[config.mk]
export PLATFORM = asap7
export DESIGN_NAME = latch_bank_writer
export DESIGN_NICKNAME = d
export VERILOG_FILES = /design/src/rtl/latch_bank_writer.sv
export SDC_FILE = /design/constraint.sdc
export NUM_CORES = 1
export LEC_CHECK = 0
export BUFFER_PORTS_ARGS = -buffer_cell BUFx4_ASAP7_75t_R
export CORE_ASPECT_RATIO = 1.25
export CORE_MARGIN = 1.5
export CORE_UTILIZATION = 50
export CORNER = TC
export DETAILED_ROUTE_END_ITERATION = 7
export PLACE_DENSITY = 0.88
export SLEW_MARGIN = 20
export SYNTH_ARGS = -nofsm -noshare
export SYNTH_HDL_FRONTEND = slang
export SYNTH_SLANG_ARGS = --single-unit
[constraint.sdc]
# times in ps, capacitances in fF
create_clock -name i_clk -period 256 [get_ports i_clk]
set_clock_uncertainty 15 [all_clocks]
set_input_delay 38.4 -clock i_clk [delete_from_list [all_inputs] [get_ports i_clk]]
set_output_delay 38.4 -clock i_clk [all_outputs]
set_load 1 [all_outputs]
[src/rtl/latch_bank_writer.sv]
// -----------------------------------------------------------------------------
// latch_bank_writer
//
// Write-side driver for a bank of gated D latches (data input A, gate EN).
// A word is accepted over a valid/ready handshake and placed on o_a. The gate
// then runs through three phases: SETUP (A stable, EN low), STROBE (EN high)
// and HOLD (EN low, A still stable). In CHECK the latch outputs are compared
// with o_a and any mismatch sets a sticky error flag. CHECK ends the sequence
// and raises a one-cycle done pulse.
//
// Ports
//   i_clk      in   1      clock, rising edge
//   i_rst_n    in   1      asynchronous reset, active low
//   i_din      in   WIDTH  word to write
//   i_valid    in   1      i_din valid
//   o_ready    out  1      block can accept; a transfer happens on an edge
//                          where i_valid & o_ready
//   o_a        out  WIDTH  data to the latch bank D inputs (registered)
//   o_en       out  1      latch gate, active high (registered, glitch-free)
//   i_q        in   WIDTH  latch bank Q outputs, for readback
//   o_done     out  1      one-cycle pulse: write sequence complete
//   o_err      out  1      sticky readback mismatch flag
//   i_err_clr  in   1      synchronous clear of o_err (a new error wins)
// -----------------------------------------------------------------------------
module latch_bank_writer #(
  parameter int WIDTH     = 8,
  parameter int SETUP_CYC = 1,
  parameter int PULSE_CYC = 2,
  parameter int HOLD_CYC  = 1
) (
  input  logic             i_clk,
  input  logic             i_rst_n,
  input  logic [WIDTH-1:0] i_din,
  input  logic             i_valid,
  output logic             o_ready,
  output logic [WIDTH-1:0] o_a,
  output logic             o_en,
  input  logic [WIDTH-1:0] i_q,
  output logic             o_done,
  output logic             o_err,
  input  logic             i_err_clr
);

  localparam int MAX_SP  = (SETUP_CYC > PULSE_CYC) ? SETUP_CYC : PULSE_CYC;
  localparam int MAX_CYC = (MAX_SP > HOLD_CYC) ? MAX_SP : HOLD_CYC;
  localparam int CNT_W   = $clog2(MAX_CYC) + 1;

  // A phase length of zero would collapse the gate timing; refuse to build.
  if (SETUP_CYC < 1 || PULSE_CYC < 1 || HOLD_CYC < 1) begin : g_bad_phase_len
    $error("latch_bank_writer: SETUP_CYC, PULSE_CYC and HOLD_CYC must all be >= 1");
  end

  typedef enum logic [2:0] {
    S_IDLE,
    S_SETUP,
    S_STROBE,
    S_HOLD,
    S_CHECK
  } state_t;

  state_t             r_state;
  state_t             w_state_next;
  logic [CNT_W-1:0]   r_cnt;
  logic [CNT_W-1:0]   w_cnt_next;
  logic [WIDTH-1:0]   r_a;
  logic               r_en;
  logic               r_ready;
  logic               r_done;
  logic               r_err;
  logic               w_accept;
  logic               w_cnt_zero;
  logic               w_mismatch;

  // r_ready is only ever high while r_state is IDLE, so it alone qualifies a transfer.
  assign w_accept   = r_ready & i_valid;
  assign w_cnt_zero = (r_cnt == '0);
  assign w_mismatch = (r_state == S_CHECK) && (i_q != r_a);

  // Next-state and phase counter
  always_comb begin
    w_state_next = r_state;
    w_cnt_next   = r_cnt;
    case (r_state)
      S_IDLE: begin
        if (w_accept) begin
          w_state_next = S_SETUP;
          w_cnt_next   = CNT_W'(SETUP_CYC - 1);
        end
      end
      S_SETUP: begin
        if (w_cnt_zero) begin
          w_state_next = S_STROBE;
          w_cnt_next   = CNT_W'(PULSE_CYC - 1);
        end else begin
          w_cnt_next   = r_cnt - CNT_W'(1);
        end
      end
      S_STROBE: begin
        if (w_cnt_zero) begin
          w_state_next = S_HOLD;
          w_cnt_next   = CNT_W'(HOLD_CYC - 1);
        end else begin
          w_cnt_next   = r_cnt - CNT_W'(1);
        end
      end
      S_HOLD: begin
        if (w_cnt_zero) begin
          w_state_next = S_CHECK;
        end else begin
          w_cnt_next   = r_cnt - CNT_W'(1);
        end
      end
      S_CHECK: begin
        w_state_next = S_IDLE;
      end
      default: begin
        w_state_next = S_IDLE;
        w_cnt_next   = '0;
      end
    endcase
  end

  // State, data and registered outputs. EN, READY and DONE are decoded from
  // the next state so each one comes straight from a flop and lines up
  // exactly with the state it belongs to.
  always_ff @(posedge i_clk or negedge i_rst_n) begin
    if (!i_rst_n) begin
      r_state <= S_IDLE;
      r_cnt   <= '0;
      r_a     <= '0;
      r_en    <= 1'b0;
      r_ready <= 1'b0;
      r_done  <= 1'b0;
      r_err   <= 1'b0;
    end else begin
      r_state <= w_state_next;
      r_cnt   <= w_cnt_next;
      if (w_accept) begin
        r_a <= i_din;
      end
      r_en    <= (w_state_next == S_STROBE);
      r_ready <= (w_state_next == S_IDLE);
      r_done  <= (w_state_next == S_CHECK);
      if (w_mismatch) begin
        r_err <= 1'b1;
      end else if (i_err_clr) begin
        r_err <= 1'b0;
      end
    end
  end

  assign o_ready = r_ready;
  assign o_a     = r_a;
  assign o_en    = r_en;
  assign o_done  = r_done;
  assign o_err   = r_err;

endmodule
==> summary.md, run 1 <==
| Metric | Value |
|---|---|
| Outcome | finished clean |
| Routed WL per cell | 1.49 um |
| Die ar. | 63.7 um2 |
| Area Overhead vs Synth | 43.7% |
| Port Buffers | 31 |
| Clk root buf | BUFx2 |
| Sw Ratio | 0.337 |
| Gr busiest metal | M2 |
| First-pass GRT wire length | 438 um |
| Critical R2R Capture | o_err$_DFFE_PN0P_ |
| CP max-delay cell | DFFASRHQNx1 |
| Mapped Area | 12.3 um2 |
| Post-CTS Setup Inserts | 0 |
| Total GRT Usage | 0.0521 |
| Final setup vio count | 0 |
| Largest cells by area after synthesis | DFFASRHQNx1 49%, AO21x1 9.2%, XNOR2x2 6.5% |
| Fmax | 4.08 GHz |
| Drt first pass iters | 2 |
| Rel. slew slack | 0.773 |
| Peak supply drop | 9.30 mV |
| WHS Endpoint | o_a[5]$_DFFE_PN0P_ |
| Clk network pwr share | 0.118 |
| Biggest area consumer among synthesized cells | DFFASRHQNx1 |
| Total chip power | 0.000410 W |
| Critical Path RT | 203 ps |
| Crit path launch type | flip-flop |
| GRT M4 Usage | 0.0152 |
| Final setup TNS | 0 ps |
| Grt total ovfl | 0 |
| CTS Buf Count | 3 |
| Worst reg-to-reg path cell count | 4 |
| Hold Crit Class | in -> reg |
| Worst-path fanout max | 7 |
| Chip width | 7.45 um |
| Ratio of cells with drive above 1 in the final layout | 0.372 |
| Clock transition at path regs | 28 ps |
| RR Startpoint | o_a[5]$_DFFE_PN0P_ |
| Number of global-route vias before repair | 923 |
| Ys async rst share | 1.00 |
| Yosys reg bits | 16 |
| Initial Util | 0.516 |
| Routability-driven placement congestion ratio | 0.509 |
| Synth top cells by count | 17 x INVx1, 16 x DFFASRHQNx1, 13 x AO21x1, 9 x AND3x1, 5 x XNOR2x2 |
| Avg Vias per Cell | 5.21 |
| Hold path start | i_din[5] |
| Seq/Total Area, Yosys | 0.491 |
| Worst-skew pair later-pin latency | 44 ps |
| Total vias in the final route | 922 |
| Fin crit period | 245 ps |
| Sink Count | 16 |
| Seq pwr share | 0.356 |
| CTS Buffer Depth | 2 |
| # Max-Cap Violations | 0 |
| Cell Int Power | 0.000272 W |
| RSZ-0062 raised after global routing | no |
| Worst-margin pin slew | 72.7 ps |
| Critical Path, Cell by Cell | INVx1 -> BUFx4 |
| HPWL Detailed | 215 um |
| Static Leak | 12.0 nW |
| Chip Height | 8.56 um |
| Routing usage on M2 | 0.108 |
| Syn_area_per_cell | 0.142 um2 |
| Antenna viol nets, final | 0 |
| Logic pwr share | 0.526 |
| Arr. time, crit path | 192 ps |
| Yosys warning count | 1 |
| Hold depth | 2 |
| Core Region | 23.9 um2 |
| Final Max Slew Viols | 0 |
| Setup slack, reg-to-reg | 27 ps |
| DRC errors left | 0 |
| Initial DRC Count | 12 |
| Final nets | 158 |
| Largest stage delay, worst path | 81 ps |
| Synth Flop Type | DFFASRHQNx1 |
| Critical Path End Type | output pin |
| Hold violation count in the final report | 0 |
| Final Cycle Share | 0.959 |
| Top cell type's share of synthesized area | 0.491 |
| Clock tree from TritonCTS | done |
| Synth unique cells | 18 |
| Antenna cells | 0 |
| Largest net degree at the start of global routing | 17 |
| IO Count | 32 |
| Top-count cell post-synth | INVx1 |
| Pwr dens | 23,100 mW/mm2 |
| CP Class | reg -> out |
| P_sw | 0.000138 W |
| Row count | 20 |
| GR Layer Usage M3 | 0.105 |
| Htree depth | 1 |
| Cells after Synth | 87 |
| DRT Wirelength | 264 um |
| Delay-heaviest family, CP | flip-flops |
| Worst Path Buf+Inv | 2 |
==> worst reg2reg max path, stage delays in order, from the launching register on <==
cell and delay, ps:
DFFASRHQNx1 71, XNOR2x1 28, OR4x1 39, OR5x1 38, AO32x1 33
==> cell families (layout without fill, tap and decap cells) <==
kind of cell | Yosys count | after routing | share of synthesized area
and+or+nand+nor | 22 | 22 | 0.159
other | 1 | 16 | 0.00354
buffers and inverters | 20 | 55 | 0.0779
DFF | 16 | 16 | 0.491
AOI/OAI and AO/OA | 19 | 19 | 0.146
xor gates and xnor gates | 9 | 9 | 0.122
==> state kept, by name, indices dropped and copies added, names as in the netlist <==
signal	count
o_a	8
o_done	1
r_state	2
r_cnt	2
o_en	1
o_err	1
o_ready	1
==> power by group through the flow <==
stage | sequential [W] | combinational, W | clock (W)
finish | 0.000146 | 0.000216 | 0.0000482
global route | 0.000149 | 0.000226 | 0.0000506
CTS | 0.000146 | 0.000217 | 0.0000485
detailed placement | 0.000149 | 0.000215 | 0
global placement | 0.000147 | 0.000213 | 0
floorplan | 0.000141 | 0.000156 | 0
==> per-layer routing <==
layer | vias to the layer above | wire, um
M5 | 0 | 17
M3 | 56 | 131
M1 | 355 | -
M6 | 0 | 0
M4 | 18 | 17
M7 | - | 0
M2 | 493 | 98
==> per-stage QoR <==
stage / setup slack (ps) / std cells / cell area [um2] / hold slack (ps) / utilization
2_1_floorplan: 40.9 / 102 / 13.0 / 2.24 / -
3_3_place_gp: 37.8 / 171 / 17.2 / 30.9 / 0.720
3_5_place_dp: 33.3 / 171 / 17.2 / 31.0 / 0.720
4_1_cts: 10.1 / 177 / 17.7 / 5.17 / 0.742
5_1_grt: 2.82 / 177 / 17.7 / 2.86 / 0.742
6_report: 10.6 / 177 / 17.7 / 5.68 / 0.742
==> cell type report <==
type | instances | area [um2]
multi-input combinational | 50 | 5.28
timing repair buffer | 34 | 3.40
inverter | 17 | 0.744
tap | 40 | 1.17
fill | 125 | 6.17
sequential | 16 | 6.07
tie | 16 | 0.700
clock buffer | 4 | 0.394
==> cell usage in the layout (no fill, tap or decap), types with 2 or more instances in the layout <==
cell / instances
NOR2x1: 2
BUFx2: 5
INVx1: 17
OA21x2: 2
TIEHIx1: 16
OA211x2: 2
AND2x2: 4
XNOR2x1: 4
NAND2x1: 4
BUFx4: 31
AO21x1: 13
XNOR2x2: 5
DFFASRHQNx1: 16
AND3x1: 9
==> how the worst max path moves through the flow <==
| stage | startpoint | endpoint | slack, ps | depth (start not counted) |
|---|---|---|---|---|
| final | o_done$_DFF_PN0_ | o_done | 11 | 2 |
| after global routing | o_done$_DFF_PN0_ | o_done | 3 | 2 |
| after CTS | o_done$_DFF_PN0_ | o_done | 10 | 2 |
| after detailed placement | o_a[7]$_DFFE_PN0P_ | o_err$_DFFE_PN0P_ | 33 | 4 |
| after global placement | o_a[5]$_DFFE_PN0P_ | o_err$_DFFE_PN0P_ | 38 | 4 |
| after floorplan | o_a[7]$_DFFE_PN0P_ | o_err$_DFFE_PN0P_ | 41 | 4 |
==> what timing repair did <==
| item | in CTS | in global routing |
|---|---|---|
| resized for setup | 0 | 0 |
| hold buffers | 2 | 0 |
| hold endpoints to repair | 16 | 0 |
No activity file was read; power rests on OpenSTA's default activity.
==> run 2, diff against run 1 <==
CORE_UTILIZATION = 40   (was 50)
PLACE_DENSITY = 0.75   (was 0.88)
==> run 2 against run 1 <==
Register-to-register slack hardly changed. First-iteration DRC count is 25% higher. Sequential share of layout area fell by 0.22 points. Die area grew 15%. Critical path type unchanged.
==> summary.md, run 2 (same netlist as run 1, synthesis figures left out) <==
| Metric | Value |
|---|---|
| Crit path launch type | flip-flop |
| Hold Crit Class | in -> reg |
| Ratio of cells with drive above 1 in the final layout | 0.372 (unchanged) |
| Multi-input gate area | 5.28 um2 (unchanged) |
| Routed WL per cell | 1.42 um (-4.8%) |
| Pwr dens | 22,900 mW/mm2 (-1.1%) |
| Most frequent cells in the layout | 31 x BUFx4, 17 x INVx1, 16 x DFFASRHQNx1, 16 x TIEHIx1, 13 x AO21x1 |
| Sequential cell area | 6.07 um2 (unchanged) |
| Grt total ovfl | 0 (unchanged) |
| Clock tree from TritonCTS | done |
| Worst-margin pin slew | 70.6 ps (-2.13 ps) |
| CP Class | reg -> out |
| Row count | 22 (+10%) |
| M4 wire len | 27 um (+59%) |
| Critical Path, Cell by Cell | INVx1 -> BUFx4 |
| Sink Count | 16 (unchanged) |
| Total vias in the final route | 898 (-2.6%) |
| Die ar. | 73.4 um2 (+15%) |
| CTS Buf Count | 3 (unchanged) |
| Hold path start | i_err_clr |
| Worst Path Buf+Inv | 2 (unchanged) |
| Htree depth | 1 (unchanged) |
| Largest stage delay, worst path | 82 ps (about the same) |
| RR Startpoint | o_a[5]$_DFFE_PN0P_ |
| Delay-heaviest family, CP | flip-flops |
| Routability-driven placement congestion ratio | 0.501 (-1.6%) |
| First-pass GRT wire length | 412 um (-5.9%) |
| Rel. slew slack | 0.779 (+0.00664) |
| Final Cycle Share | 0.957 (-0.00147) |
| Worst-skew pair later-pin latency | 44 ps (about the same) |
| Initial DRC Count | 15 (+3) |
| Peak supply drop | 10.2 mV (+9.3%) |
| Fmax | 4.08 GHz (+0.15%) |
| RSZ-0062 raised after global routing | no |
| M3 Wirelength | 123 um (-6.1%) |
| Final nets | 158 (unchanged) |
| DRT Wirelength | 257 um (-2.7%) |
| Total GRT Usage | 0.0446 (-0.00757) |
| Highest Signal Layer | M5 |
| Post-CTS Setup Inserts | 0 (unchanged) |
| IO Count | 32 (unchanged) |
| Core Region | 29.2 um2 (+22%) |
| Critical Path RT | 203 ps (about the same) |
| Port Buffers | 31 (unchanged) |
| DP Area | 17.3 um2 (+0.68%) |
| CP max-delay cell | DFFASRHQNx1 |
| Avg Vias per Cell | 4.96 (-4.8%) |
| Clk root buf | BUFx2 |
| Cell area after layout | 17.9 um2 (+0.66%) |
| Max FFs per register | 8 (unchanged) |
| Number of global-route vias before repair | 863 (-6.5%) |
| Final Max Slew Viols | 0 (unchanged) |
| Antenna cells | 0 (unchanged) |
| # Max-Cap Violations | 0 (unchanged) |
| Hold violation count in the final report | 0 (unchanged) |
| HPWL Detailed | 211 um (-2.0%) |
| Chip width | 7.97 um (+7.0%) |
| Worst Setup SP | o_done$_DFF_PN0_ |
| Arr. time, crit path | 192 ps (about the same) |
| Outcome | finished clean |
| CTS Buffer Depth | 2 (unchanged) |
| Initial Util | 0.423 (-0.0934) |
| Commonest non-fill, non-tap cell in the layout | BUFx4 |
| Worst-path fanout max | 7 (unchanged) |
| Fin crit period | 245 ps (-0.377 ps) |
| Chip Height | 9.21 um (+7.7%) |
| Length of routed wiring on M2 | 93 um (-5.1%) |
| Clock transition at path regs | 28 ps (about the same) |
| Antenna viol nets, final | 0 (unchanged) |
| Final setup vio count | 0 (unchanged) |
| Final setup TNS | 0 ps (unchanged) |
| Min Hold Slack | 5.84 ps (+0.160 ps) |
| Drt first pass iters | 2 (unchanged) |
| DRC errors left | 0 (unchanged) |
| Static Leak | 12.0 nW (unchanged) |
| Area Overhead vs Synth | 44.6% |
| Fillers | 171 (+37%) |
| Largest net degree at the start of global routing | 17 (unchanged) |
| Critical Path End Type | output pin |
## run 2: cell counts in the layout (fill, tap and decap cells not counted)
No cell type changed its count.
## run 2: worst paths after layout
kind                                         to  slack [ps]  cells after the start
max in group asynchronous  r_cnt[1]$_DFFE_PN0P_         186                      3
hold / removal                o_err$_DFFE_PN0P_           6                      3
hold reg to reg            r_cnt[1]$_DFFE_PN0P_          48                      1
min in group asynchronous    o_a[1]$_DFFE_PN0P_          19                      3
setup reg to reg              o_err$_DFFE_PN0P_          29                      4
setup / recovery                         o_done          11                      2
## run 2: worst reg2reg max path, delay by kind of cell (launching register included)
family          cells  stage delay (ps)
simple gates        2               77
flops               1               71
compound gates      1               33
xor+xnor            1               27
## run 2: layout make-up
cell class	count	share of cell area
sequential	16	0.340
clock buffer	4	0.0220
tap	44	0.0718
multi-input combinational	50	0.296
inverter	17	0.0416
tie	16	0.0392
timing repair buffer	34	0.190
## run 2: report_power, final
group	internal (W)	leakage, nW	switching [W]
combinational	0.000131	8.91	0.0000830
clock	0.0000251	0.443	0.0000229
sequential	0.000115	2.67	0.0000308
## run 2: per-layer routing
layer / vias up / track usage
M1: 355 / -
M2: 465 / 0.0934
M3: 62 / 0.0881
M4: 16 / 0.0153
M5: 0 / 0.0209
M6: 0 / 0
M7: - / 0
## run 2: metrics by stage
stage / total power (W) / cells / setup slack [ps] / util
after CTS: 0.000413 / 181 / 8.47 / 0.612
final: 0.000409 / 181 / 11.0 / 0.612
after detailed placement: 0.000364 / 175 / 33.5 / 0.593
after global routing: 0.000426 / 181 / 2.36 / 0.612
after floorplan: 0.000297 / 102 / 40.9 / -
after global placement: 0.000362 / 175 / 35.9 / 0.593
## run 2: what timing repair did
item | CTS | global route
hold endpoints to repair | 16 | 0
gates resized for setup | 0 | 0
setup endpoints to repair | 0 | 0
hold buffers | 2 | 0
==> run 3, diff against run 2 <==
PLACE_DENSITY = 0.78   (was 0.75)
clock period = 200 ps   (was 256 ps; I/O delays follow)
==> run 3 against run 2 <==
The run now ends with setup timing unresolved. Utilization is 7.8 points higher. Largest cell class unchanged. Hold slack better by 2.9 ps. Critical path type is now reg -> reg. Setup slack got worse by 33 ps. Highest routed layer unchanged. First-iteration DRC count decreased by 33%.
==> summary.md, run 3 (same netlist as run 1, synthesis figures left out) <==
| Metric | Value |
|---|---|
| CTS Buffer Depth | 2 (unchanged) |
| CP Class | reg -> reg |
| IO Count | 32 (unchanged) |
| Seq pwr share | 0.294 (-0.064) |
| Max FFs per register | 8 (unchanged) |
| DP Area | 18.0 um2 (+4.0%) |
| Fin crit period | 222 ps |
| Worst Setup SP | o_a[4]$_DFFE_PN0P_ |
| P_sw | 0.000201 W (+47%) |
| CTS Buf Count | 3 (unchanged) |
| Static Leak | 15.3 nW (+27%) |
| Drt first pass iters | 2 (unchanged) |
| Final setup vio count | 6 (+6) |
| Pwr dens | 30,700 mW/mm2 (+34%) |
| M4 wire len | 32 um (+19%) |
| Htree depth | 1 (unchanged) |
| Critical Path RT | 224 ps (+22 ps) |
| Hold Crit Class | in -> reg |
| Final nets | 181 (+15%) |
| DRT Wirelength | 296 um (+15%) |
| Final WS setup | -22.3 ps (-33.3 ps) |
| Routability-driven placement congestion ratio | 0.476 (-5.0%) |
| Number of global-route vias before repair | 1,014 (+17%) |
| Highest Signal Layer | M5 |
| Dpl cells | 183 (+4.6%) |
| Worst-path fanout max | 2 (-5) |
| Cell Int Power | 0.000416 W (+53%) |
| Critical Path End Type | flip-flop |
| Die ar. | 73.4 um2 (unchanged) |
| Clk root buf | BUFx2 |
| Cell area after layout | 20.1 um2 (+13%) |
| RR Startpoint | o_a[4]$_DFFE_PN0P_ |
| M3 Wirelength | 150 um (+22%) |
| Rel. slew slack | 0.786 (+0.00614) |
| Antenna cells | 0 (unchanged) |
| DRC errors left | 0 (unchanged) |
| Row count | 22 (unchanged) |
| Sink Count | 16 (unchanged) |
| Arr. time, crit path | 247 ps (+55 ps) |
| Final Max Slew Viols | 0 (unchanged) |
| Logic pwr share | 0.608 (+0.083) |
| Total chip power | 0.000617 W (+51%) |
| Most frequent cells in the layout | 21 x BUFx4, 20 x BUFx3, 16 x DFFASRHQNx1, 16 x TIEHIx1, 14 x INVx1 |
| Violated checks | setup timing |
| Initial DRC Count | 10 (-5) |
| Commonest non-fill, non-tap cell in the layout | BUFx4 |
| Peak supply drop | 15.4 mV (+52%) |
| Crit path launch type | flip-flop |
| Sw Ratio | 0.326 (-0.00879) |
| Fillers | 163 (-4.7%) |
| Port Buffers | 31 (unchanged) |
| Avg Vias per Cell | 5.07 (+2.3%) |
| Worst-margin pin slew | 68.6 ps (-1.96 ps) |
| RSZ-0062 raised after global routing | yes |
| Fmax | 4.50 GHz |
| Chip width | 7.97 um (unchanged) |
| Core Region | 29.2 um2 (unchanged) |
| Final setup TNS | -35.6 ps (-35.6 ps) |
| Ratio of cells with drive above 1 in the final layout | 0.481 (+0.109) |
| Antenna viol nets, final | 0 (unchanged) |
| # Max-Cap Violations | 0 (unchanged) |
| Length of routed wiring on M2 | 102 um (+9.7%) |
| First-pass GRT wire length | 459 um (+11%) |
| Clock transition at path regs | 28 ps (about the same) |
| Final Cycle Share | 1.11 |
| Chip Height | 9.21 um (unchanged) |
| Largest net degree at the start of global routing | 17 (unchanged) |
| Outcome | finished with violations |
| Post-Layout Cell Count | 204 (+13%) |
| Initial Util | 0.423 (unchanged) |
| HPWL Detailed | 225 um (+6.8%) |
| Worst-skew pair later-pin latency | 43 ps (about the same) |
| Clock tree from TritonCTS | done |
| Hold violation count in the final report | 0 (unchanged) |
| Hold path start | i_din[0] |
| Total GRT Usage | 0.0487 (+0.00411) |
| Clk network pwr share | 0.098 (-0.019) |
| Routed WL per cell | 1.45 um (+2.2%) |
| Total vias in the final route | 1,035 (+15%) |
| Area Overhead vs Synth | 63.0% |
| Grt total ovfl | 0 (unchanged) |
[run 3: timing repair]
item,4_1_cts,5_1_grt
cloned,0,0
pin swaps,4,1
setup endpoints to repair,12,13
hold buffers,5,0
setup buffers,5,7
hold endpoints to repair,19,0
resized for setup,14,2
[run 3: worst paths after layout]
| check | end | cells after the start | slack, ps |
|---|---|---|---|
| setup / recovery | o_err$_DFFE_PN0P_ | 4 | -22 |
| hold / removal | o_a[0]$_DFFE_PN0P_ | 3 | 9 |
| setup reg to reg | o_err$_DFFE_PN0P_ | 4 | -22 |
| hold reg to reg | o_err$_DFFE_PN0P_ | 2 | 56 |
| max in group asynchronous | o_en$_DFF_PN0_ | 3 | 138 |
| min in group asynchronous | o_a[3]$_DFFE_PN0P_ | 3 | 12 |
[run 3: routing by layer]
| layer | track usage | vias up |
|---|---|---|
| M1 | - | 400 |
| M4 | 0.0165 | 18 |
| M6 | 0 | 0 |
| M5 | 0.0165 | 0 |
| M7 | 0 | - |
| M2 | 0.0975 | 539 |
| M3 | 0.105 | 78 |
[run 3: stage by stage]
step	hold WS, ps	setup slack [ps]	utilization
final	8.78	-22.3	0.690
after global routing	6.80	-24.8	0.690
after CTS	7.26	-21.0	0.668
after detailed placement	23.0	-23.6	0.617
after global placement	22.9	-17.8	0.617
after floorplan	-6.16	-12.7	-
[run 3: final cells by class]
cell class | instances | area, um2 | area share
sequential | 16 | 6.07 | 0.301
timing repair buffer | 57 | 5.63 | 0.280
multi-input combinational | 50 | 5.28 | 0.262
tap | 44 | 1.28 | 0.0637
inverter | 17 | 0.787 | 0.0391
tie | 16 | 0.700 | 0.0348
clock buffer | 4 | 0.394 | 0.0196
[run 3: power by group through the flow]
stage | clock [W] | sequential (W) | combinational [W]
final | 0.0000606 | 0.000182 | 0.000375
after global routing | 0.0000642 | 0.000184 | 0.000392
after CTS | 0.0000621 | 0.000182 | 0.000347
after detailed placement | 0 | 0.000184 | 0.000311
after global placement | 0 | 0.000182 | 0.000309
after floorplan | 0 | 0.000180 | 0.000200
[run 3: worst max-delay path, cell delays in order (launching register included)]
cell         delay [ps]
DFFASRHQNx1          70
XNOR2x1              26
OR4x1                40
OR5x1                38
AO32x1               30
